## config.mk

```make
export PLATFORM = asap7
export DESIGN_NAME = mac_requant_packer
export DESIGN_NICKNAME = d
export VERILOG_FILES = /design/src/rtl/mac_pkg.sv /design/src/rtl/requant_lane.sv /design/src/rtl/mac_requant_packer.sv
export SDC_FILE = /design/constraint.sdc
export NUM_CORES = 2
export LEC_CHECK = 0
export ABC_AREA = 0
export BUFFER_PORTS_ARGS = -buffer_cell BUFx2_ASAP7_75t_R
export CAP_MARGIN = 0
export CORE_ASPECT_RATIO = 0.6
export CORE_UTILIZATION = 56
export CORNER = TC
export DETAILED_ROUTE_END_ITERATION = 16
export PLACE_DENSITY = 0.75
export RECOVER_POWER = 25
export SLEW_MARGIN = 25
export SYNTH_ARGS = -nofsm -noshare
export SYNTH_HDL_FRONTEND = slang
export SYNTH_HIERARCHICAL = 1
export SYNTH_MINIMUM_KEEP_SIZE = 0
export SYNTH_SLANG_ARGS = --single-unit
```

## constraint.sdc

```tcl
# times in ps, capacitances in fF
create_clock -name ACLK -period 2220 [get_ports ACLK]
set_clock_uncertainty 20 [all_clocks]
set_input_delay 555 -clock ACLK [delete_from_list [all_inputs] [get_ports ACLK]]
set_output_delay 555 -clock ACLK [all_outputs]
set_load 1 [all_outputs]
```

## src/rtl/mac_pkg.sv

```systemverilog
// Shared widths, the int8 lane type and the saturating narrow
// used by the requantizer and the output packer.
package mac_pkg;

    localparam int ACC_W  = 32;
    localparam int OUT_W  = 8;
    localparam int LANES  = 4;
    localparam int PROD_W = 49;
    // Rounded, shifted value plus zero point needs two extra bits.
    localparam int SAT_W  = PROD_W + 2;

    typedef logic signed [OUT_W-1:0] int8_t;

    // Clamp a wide signed value to [-128, 127].
    function automatic int8_t sat8(input logic signed [SAT_W-1:0] x);
        int8_t y;
        if (!x[SAT_W-1] && (|x[SAT_W-2:OUT_W-1])) begin
            y = 8'h7f;
        end else if (x[SAT_W-1] && !(&x[SAT_W-2:OUT_W-1])) begin
            y = 8'h80;
        end else begin
            y = x[OUT_W-1:0];
        end
        return y;
    endfunction

endpackage

```

## src/rtl/requant_lane.sv

```systemverilog
// Two-stage requantizer: scale multiply, then round-shift, ReLU,
// zero-point add and int8 saturation.
// Ports: clk/rst_n, en (pipeline advance), acc/acc_valid/acc_last in,
// scale/shift/zp/relu config, q/q_valid/q_last out.
module requant_lane
    import mac_pkg::*;
(
    input  logic             clk,
    input  logic             rst_n,
    input  logic             en,
    input  logic [ACC_W-1:0] acc,
    input  logic             acc_valid,
    input  logic             acc_last,
    input  logic [15:0]      scale,
    input  logic [4:0]       shift,
    input  int8_t            zp,
    input  logic             relu,
    output int8_t            q,
    output logic             q_valid,
    output logic             q_last
);

    logic signed [PROD_W-1:0] prod;
    logic signed [PROD_W-1:0] s1_prod;
    logic                     s1_valid;
    logic                     s1_last;

    logic signed [PROD_W:0]   rnd;
    logic signed [PROD_W:0]   sum;
    logic signed [PROD_W:0]   r;
    logic signed [SAT_W-1:0]  t;

    // Scale is unsigned, so it is zero-extended before the signed multiply.
    assign prod = $signed({{(PROD_W-ACC_W){acc[ACC_W-1]}}, acc})
                * $signed({{(PROD_W-16){1'b0}}, scale});

    always_ff @(posedge clk or negedge rst_n) begin
        if (!rst_n) begin
            s1_valid <= 1'b0;
            s1_last  <= 1'b0;
            s1_prod  <= '0;
        end else if (en) begin
            s1_valid <= acc_valid;
            s1_last  <= acc_valid & acc_last;
            if (acc_valid) begin
                s1_prod <= prod;
            end
        end
    end

    // Adding half an LSB before the arithmetic shift rounds half up.
    always_comb begin
        rnd = '0;
        if (shift != 5'd0) begin
            rnd = {{PROD_W{1'b0}}, 1'b1} << (shift - 5'd1);
        end
        sum = $signed({s1_prod[PROD_W-1], s1_prod}) + rnd;
        r   = sum >>> shift;
        if (relu && r[PROD_W]) begin
            r = '0;
        end
        t = $signed({r[PROD_W], r})
          + $signed({{(SAT_W-OUT_W){zp[OUT_W-1]}}, zp});
    end

    always_ff @(posedge clk or negedge rst_n) begin
        if (!rst_n) begin
            q_valid <= 1'b0;
            q_last  <= 1'b0;
            q       <= '0;
        end else if (en) begin
            q_valid <= s1_valid;
            q_last  <= s1_valid & s1_last;
            if (s1_valid) begin
                q <= sat8(t);
            end
        end
    end

endmodule

```

## src/rtl/mac_requant_packer.sv

```systemverilog
// Requantizes signed 32-bit accumulators to int8 and packs four
// results little-endian per 32-bit AXI-Stream output word.
// Ports: ACLK/ARESETN, SD_AXIS_* accumulator input stream,
// CFG_* quasi-static requant config, MO_AXIS_* packed output stream.
module mac_requant_packer
    import mac_pkg::*;
(
    input  logic             ACLK,
    input  logic             ARESETN,
    input  logic [ACC_W-1:0] SD_AXIS_TDATA,
    input  logic             SD_AXIS_TVALID,
    output logic             SD_AXIS_TREADY,
    input  logic             SD_AXIS_TLAST,
    input  logic [15:0]      CFG_SCALE,
    input  logic [4:0]       CFG_SHIFT,
    input  logic [OUT_W-1:0] CFG_ZP,
    input  logic             CFG_RELU,
    output logic [31:0]      MO_AXIS_TDATA,
    output logic [LANES-1:0] MO_AXIS_TKEEP,
    output logic             MO_AXIS_TVALID,
    input  logic             MO_AXIS_TREADY,
    output logic             MO_AXIS_TLAST
);

    logic                              stall;
    logic                              fire;
    logic                              load;
    int8_t                             q;
    logic                              q_valid;
    logic                              q_last;
    logic [1:0]                        lane_cnt;
    logic [LANES-1:0][OUT_W-1:0]       lanes;
    logic [LANES-1:0][OUT_W-1:0]       word;
    logic [LANES-1:0]                  keep;

    assign stall = MO_AXIS_TVALID & ~MO_AXIS_TREADY;
    // Gated by reset so the input side reads not-ready while held in reset.
    assign SD_AXIS_TREADY = ~stall & ARESETN;
    assign fire = SD_AXIS_TVALID & SD_AXIS_TREADY;
    assign load = ~stall & q_valid & ((lane_cnt == 2'd3) | q_last);

    requant_lane u_lane (
        .clk       (ACLK),
        .rst_n     (ARESETN),
        .en        (~stall),
        .acc       (SD_AXIS_TDATA),
        .acc_valid (fire),
        .acc_last  (SD_AXIS_TLAST),
        .scale     (CFG_SCALE),
        .shift     (CFG_SHIFT),
        .zp        (CFG_ZP),
        .relu      (CFG_RELU),
        .q         (q),
        .q_valid   (q_valid),
        .q_last    (q_last)
    );

    // Word as it would look with the incoming byte merged in.
    always_comb begin
        word           = lanes;
        word[lane_cnt] = q;
        for (int i = 0; i < LANES; i++) begin
            keep[i] = (i <= int'(lane_cnt));
        end
    end

    always_ff @(posedge ACLK or negedge ARESETN) begin
        if (!ARESETN) begin
            lane_cnt       <= 2'd0;
            lanes          <= '0;
            MO_AXIS_TDATA  <= '0;
            MO_AXIS_TKEEP  <= '0;
            MO_AXIS_TVALID <= 1'b0;
            MO_AXIS_TLAST  <= 1'b0;
        end else begin
            if (!stall && q_valid) begin
                if (load) begin
                    lanes    <= '0;
                    lane_cnt <= 2'd0;
                end else begin
                    lanes    <= word;
                    lane_cnt <= lane_cnt + 2'd1;
                end
            end
            if (load) begin
                MO_AXIS_TDATA  <= word;
                MO_AXIS_TKEEP  <= keep;
                MO_AXIS_TLAST  <= q_last;
                MO_AXIS_TVALID <= 1'b1;
            end else if (MO_AXIS_TREADY) begin
                MO_AXIS_TVALID <= 1'b0;
            end
        end
    end

endmodule

```

After elaboration in Yosys (flattened, before gate mapping)
Cells that the tools add are included.
{"block": "classes", "add_sub_neg": 4, "multipliers": 1, "magnitude_cmp": 5, "n_eq_ne": 1, "shifts": 2, "n_mux": 11, "n_bitwise": 10, "n_reduce_logical": 14}
{"cell": "50-bit two-way mux", "count": 2}
{"cell": "50-bit by 8-bit adder with 51-bit output", "count": 1}
{"cell": "49-bit by 50-bit adder with 50-bit output", "count": 1}
{"cell": "1-bit by 5-bit left shift with 50-bit output (first input constant)", "count": 1}
{"cell": "50-bit by 5-bit >>> shifter with 50-bit output", "count": 1}
{"cell": "32-bit by 17-bit multiplier with 49-bit output", "count": 1}
{"cell": "43-bit AND reduction", "count": 1}
{"cell": "43-bit OR reduction", "count": 1}
{"cell": "32-bit bitwise mux", "count": 1}
{"cell": "32-bit two-way mux", "count": 1}
{"cell": "8-bit two-way mux", "count": 3}
{"cell": "8-bit demux with 2-bit select", "count": 1}
{"cell": "1-bit AND", "count": 7}
{"cell": "1-bit logical AND", "count": 5}
{"cell": "5-bit nonzero test", "count": 1}
{"cell": "5-bit by 1-bit subtractor with 5-bit output (second input constant)", "count": 1}
{"cell": "2-bit less-or-equal comparator (first input constant)", "count": 2}
{"cell": "2-bit AND reduction", "count": 2}
{"cell": "1-bit zero test", "count": 3}
{"cell": "2-bit by 3-bit < comparator with 1-bit output (second input constant)", "count": 1}
{"cell": "2-bit by 1-bit adder with 2-bit output (second input constant)", "count": 1}
{"cell": "2-bit == test (second input constant)", "count": 1}
{"cell": "2-bit by 1-bit greater-or-equal comparator with 1-bit output (second input constant)", "count": 1}
{"cell": "1-bit by 2-bit less-or-equal comparator with 1-bit output (first input constant)", "count": 1}
{"cell": "5 further kinds", "count": 7}
{"block": "totals", "regBits": 133, "in_bits": 67, "wordCells": 63}

Depth between registers and ports, before layout
{"block": "logic_depth", "word_depth": 13, "depth_mapped": 39, "mapped_depth_nobuf": 36}

Hierarchy
The synthesis kept the hierarchy.
{"mod": "requant_lane", "instances": 1, "cells_each": 4443, "area_each_um2": 485.733, "seq_area_each_um2": 23.124}
{"mod": "mac_requant_packer", "instances": 1, "cells_each": 334, "area_each_um2": 50.899, "seq_area_each_um2": 27.294}

Worst setup path before layout
No wires, ideal clock.
{"block": "synth_timing", "kind": "in2reg", "startpoint": "in CFG_SCALE[5]", "endpoint": "reg u_lane.s1_prod[48]", "setup_ps": 18.8, "arrival_ps": 1753.1, "t_required_ps": 2181.2, "setup_slack_ps": 428.0, "path_stages": 37, "path_buffers": 3, "cell_sequence": "BUFx2 > BUFx2 > BUFx2 > AND2x2 > FAx1 > INVx1 > FAx1 > INVx1 > FAx1 > INVx1 > FAx1 > INVx1 > FAx1 > INVx1 > FAx1 > OR2x2 > MAJx2 > MAJx2 > MAJx2 > OA211x2 > AO21x1 > OA211x2 > OR5x1 > AND3x1 > AO21x1 > OA221x2 > OA221x2 > OR4x1 > AND4x1 > AO32x1 > OA222x2 > AOI211x1 > NAND2x1 > AO221x1 > MAJx2 > XNOR2x2 > OA21x2"}
{"block": "synth_via", "elab_chain_len": 1}
{"item": "start, declared", "line": "mac_requant_packer.sv:14", "text": "input logic [15:0] CFG_SCALE,"}
{"item": "32-bit by 17-bit multiplier with 49-bit output", "line": "requant_lane.sv:35", "text": "* $signed({{(PROD_W-16){1'b0}}, scale});"}
{"item": "end signal, assigned", "line": "requant_lane.sv:46", "text": "s1_prod <= prod;"}
{"item": "end, declared", "line": "requant_lane.sv:24", "text": "logic signed [PROD_W-1:0] s1_prod;"}
Every way passes these cells.
A chain may end at the register's enable or synchronous reset.

Final worst setup path
{"block": "layout_timing", "startpoint": "in CFG_SHIFT[0]", "endpoint": "reg u_lane.q[2]"}
{"block": "layout_via", "elab_chain_len": 13, "word_cells_on_any_way": 17}
{"item": "start, declared", "line": "mac_requant_packer.sv:15", "text": "input logic [4:0] CFG_SHIFT,"}
{"item": "5-bit by 1-bit subtractor with 5-bit output", "line": "requant_lane.sv:55", "text": "rnd = {{PROD_W{1'b0}}, 1'b1} << (shift - 5'd1);"}
{"item": "1-bit by 5-bit left shift with 50-bit output", "line": "requant_lane.sv:55"}
{"item": "50-bit two-way mux", "line": "requant_lane.sv:54", "text": "if (shift != 5'd0) begin"}
{"item": "49-bit by 50-bit adder with 50-bit output", "line": "requant_lane.sv:57", "text": "sum = $signed({s1_prod[PROD_W-1], s1_prod}) + rnd;"}
{"item": "50-bit by 5-bit >>> shifter with 50-bit output (*)", "line": "requant_lane.sv:58", "text": "r = sum >>> shift;"}
{"item": "1-bit logical AND", "line": "requant_lane.sv:59", "text": "if (relu && r[PROD_W]) begin"}
{"item": "50-bit two-way mux (*)", "line": "requant_lane.sv:59"}
{"item": "50-bit by 8-bit adder with 51-bit output (*)", "line": "requant_lane.sv:63", "text": "+ $signed({{(SAT_W-OUT_W){zp[OUT_W-1]}}, zp});"}
{"item": "43-bit AND reduction", "line": "mac_pkg.sv:19", "text": "end else if (x[SAT_W-1] && !(&x[SAT_W-2:OUT_W-1])) begin"}
{"item": "1-bit zero test", "line": "mac_pkg.sv:19"}
{"item": "1-bit logical AND", "line": "mac_pkg.sv:19"}
{"item": "8-bit two-way mux", "line": "mac_pkg.sv:19"}
{"item": "8-bit two-way mux (*)", "line": "mac_pkg.sv:17", "text": "if (!x[SAT_W-1] && (|x[SAT_W-2:OUT_W-1])) begin"}
{"item": "end signal, assigned", "line": "requant_lane.sv:75", "text": "q <= sat8(t);"}
{"item": "end, declared", "line": "requant_lane.sv:18", "text": "output int8_t q,"}
Every way passes the cells marked *; elsewhere a longest branch is shown, timed or not.

==> impl_metrics.json <==
{
  "rsz0062_at_grt": "false",
  "setup_viol": 0,
  "final_hold_viol_count": 0,
  "outcome": "complete, but fails checks",
  "holdWs_ps": 35.72,
  "area_growth_pct": 1.753,
  "stdcell_count": 5007,
  "grt_pass1_wl_um": 20070,
  "core_area_um2": 948.2,
  "synthesis.area_um2": 536.6,
  "tightest_slew_ps": 339.7,
  "path_clk_slew_ps": 15,
  "cts_resized": 0,
  "clock-sinks": 133,
  "n_antenna_cell": 0,
  "io_pins": 106,
  "slew_headroom": -0.06151,
  "power.share.combinational": 0.902,
  "port_buffers": 105,
  "cts_setup_buffers": 0,
  "wirelength_um": 13050,
  "cap_violations": 0,
  "p_per_area_mw_per_mm2": 4941,
  "async_flop_share": 1.000,
  "regToRegSetupSlack_ps": 904,
  "hold_class": "register to register",
  "swShare": 0.4632,
  "whs_endpoint": "MO_AXIS_TKEEP[0]",
  "first_pass_iters": 6,
  "synth_area_per_cell_um2": 0.1123,
  "synthTopCellsByCount": "962 x INVx1, 611 x AND2x2, 466 x FAx1",
  "vdd_drop_max_mv": 5.462,
  "clockBufferDepth": 2,
  "fin_crit_sh": 0.8597,
  "cp.required_ps": 2268,
  "fmax_mhz": 524.0,
  "grt-ovfl-total": 0,
  "gp_congestion": 0.6511,
  "min_path_cells": 1,
  "die_x_um": 41.96,
  "postPlaceCellArea_um2": 537.1,
  "crit_path_frequent_cell": "OA211x2",
  "grt_pass1_vias": 37190,
  "ys.flop_type": "DFFASRHQNx1",
  "total_power_mw": 2.698,
  "initial_utilization": 0.5660,
  "slowest_delay_ps": 102,
  "reg2reg_from": "u_lane/s1_prod[0]",
  "slew_violations": 24,
  "fin_area_um2": 546.0,
  "avgViaCountPerCell": 8.319,
  "finalCriticalPeriod_ps": 1909,
  "wl_per_cell_um": 2.606,
  "r2r_cells": 35,
  "seq_area_frac_synth": 0.09395,
  "dieArea_mm2": 0.001090,
  "rows": 88,
  "netlist.area_leader.share": 0.1773,
  "ys_ff_latch": 133,
  "hp-start": "MO_AXIS_TKEEP[0]",
  "violations": "slew limit",
  "power_leakage_nw": 374.7,
  "drt_iter0_markers": 1395,
  "drcViolationCount": 0,
  "h-tree-depth": 4,
  "timing.rr.end": "u_lane/q[2]",
  "synthDistinctLibCells": 49,
  "cp-end-kind": "register",
  "cts_tree": "done",
  "dr_wl_m4_um": 2577,
  "cp_slowest_cell": "AND3x1",
  "layout.nets": 5306,
  "grt_start_max_net_pins": 119,
  "start_kind": "input pin",
  "insertion_delay_ps": 87,
  "root_buffer": "BUFx8",
  "drtAntennaViolNets": 0,
  "routed-via-count": 41660,
  "p_sw_mw": 1.250,
  "globalRouteTotalUtil": 0.1422,
  "cp_max_fo": 81,
  "layout-drive-gt1-share": 0.3585,
  "p_int_mw": 1.448,
  "postCtsHoldBufs": 0,
  "placedCellCount": 4972,
  "seqPwrFrac": 0.061,
  "hpwlAfterDp_um": 10490,
  "cp.arrival_ps": 1957,
  "yosysMostFrequentCell": "INVx1",
  "yosys.area.top_type": "FAx1",
  "wl_m2_um": 4743,
  "synthTopCellsByArea": "FAx1 18%, AND2x2 10%, DFFASRHQNx1 9.4%",
  "crit_type": "input pin to register",
  "cts_buffers": 17,
  "pwr-share-clk": 0.037,
  "wl_m3_um": 5536,
  "yosys_warnings": 33,
  "syn_inst": 4777,
  "fin_setup_tns_ps": 0,
  "dieHeight_um": 25.98
}
final cells by class:
| class | instances | area (um^2) |
|---|---|---|
| Fill cell | 4948 | 402.1 |
| Sequential cell | 133 | 50.42 |
| Timing Repair Buffer | 128 | 9.885 |
| Multi-Input combinational cell | 3398 | 422.4 |
| Tie cell | 133 | 5.817 |
| Inverter | 962 | 42.18 |
| Clock inverter | 15 | 3.587 |
| Clock buffer | 17 | 5.307 |
| Tap cell | 221 | 6.444 |
flip-flops by register name, summed over array words and instances, names as in the netlist, 2 cells and up:
signal,count
u_lane/s1_prod,49
lane_cnt,2
u_lane/q,8
MO_AXIS_TKEEP,4
MO_AXIS_TDATA,32
lanes,32
stage by stage:
step | utilization | setup WS [ps]
after floorplan | - | 428.0
after global placement | 0.5664 | 302.6
after detailed placement | 0.5664 | 290.8
after CTS | 0.5758 | 372.3
after global routing | 0.5759 | 311.7
final | 0.5759 | 311.4
logic make-up (layout without fill, tap and decap cells):
| logic type | count (synthesis) | count (layout) | synth area share |
|---|---|---|---|
| compound gates | 944 | 944 | 0.2198 |
| xor+xnor | 354 | 354 | 0.1059 |
| fa+ha+maj | 527 | 527 | 0.1922 |
| buf+inv | 1244 | 1122 | 0.1188 |
| flops | 133 | 133 | 0.09395 |
| other cells | 2 | 133 | 0.0001630 |
| simple gates | 1573 | 1573 | 0.2693 |
worst max-delay path by stage:
| stage | cells past startpoint | end | startpoint |
|---|---|---|---|
| 3_3_place_gp | 32 | u_lane/s1_prod[48] | CFG_SCALE[2] |
| 5_1_grt | 33 | u_lane/s1_prod[48] | CFG_SCALE[2] |
| 6_report | 33 | u_lane/q[2] | CFG_SHIFT[0] |
| 3_5_place_dp | 33 | u_lane/s1_prod[48] | CFG_SCALE[2] |
| 2_1_floorplan | 37 | u_lane/s1_prod[48] | CFG_SCALE[5] |
| 4_1_cts | 33 | u_lane/s1_prod[48] | CFG_SCALE[2] |
power groups by stage:
stage               Combinational [mW]  Clock (mW)  Sequential, mW
floorplan                         2.24           0           0.151
global placement                  2.39           0           0.165
detailed placement                2.41           0           0.165
CTS                               2.42       0.101           0.164
global route                      2.53       0.103           0.167
finish                            2.43       0.101           0.165
layout by cell type, fill, tap and decap left out, types with 23 or more instances in the layout:
cell	Yosys	routed
XNOR2x2	267	267
MAJx2	61	61
TIEHIx1	2	133
NAND3x1	25	25
NAND2x1	241	241
OA31x2	23	23
AOI21x1	89	89
AND4x1	66	66
XOR2x2	85	85
INVx1	962	957
OA211x2	116	116
BUFx2	255	106
OR4x1	64	64
AO22x1	23	23
AO221x1	44	44
NOR3x1	28	28
AO21x1	187	187
OAI21x1	69	69
AOI211x1	27	27
OR2x2	91	91
OR3x1	130	130
AO32x1	32	32
FAx1	466	466
OA21x2	185	185
AO211x2	24	24
DFFASRHQNx1	133	133
AND3x1	171	171
NOR2x1	110	110
AO31x2	29	29
AND2x2	611	611
layer usage:
| metal | vias to the layer above | global-route usage | share of wire |
|---|---|---|---|
| M7 | - | 0 | 0 |
| M1 | 14270 | - | - |
| M6 | 0 | 0.001872 | 0.0025 |
| M4 | 234 | 0.06870 | 0.20 |
| M3 | 4059 | 0.2441 | 0.42 |
| M5 | 26 | 0.01197 | 0.012 |
| M2 | 23060 | 0.3765 | 0.36 |
worst max-delay path, delay by kind of cell:
kind	cells	cell delay (ps)
adder cells (fa/ha/maj)	2	84
buffers and inverters	3	108
AO/OA/AOI/OAI	13	505
AND/OR/NAND/NOR	14	573
XOR/XNOR	1	38
(Power assumes the default switching activity.)
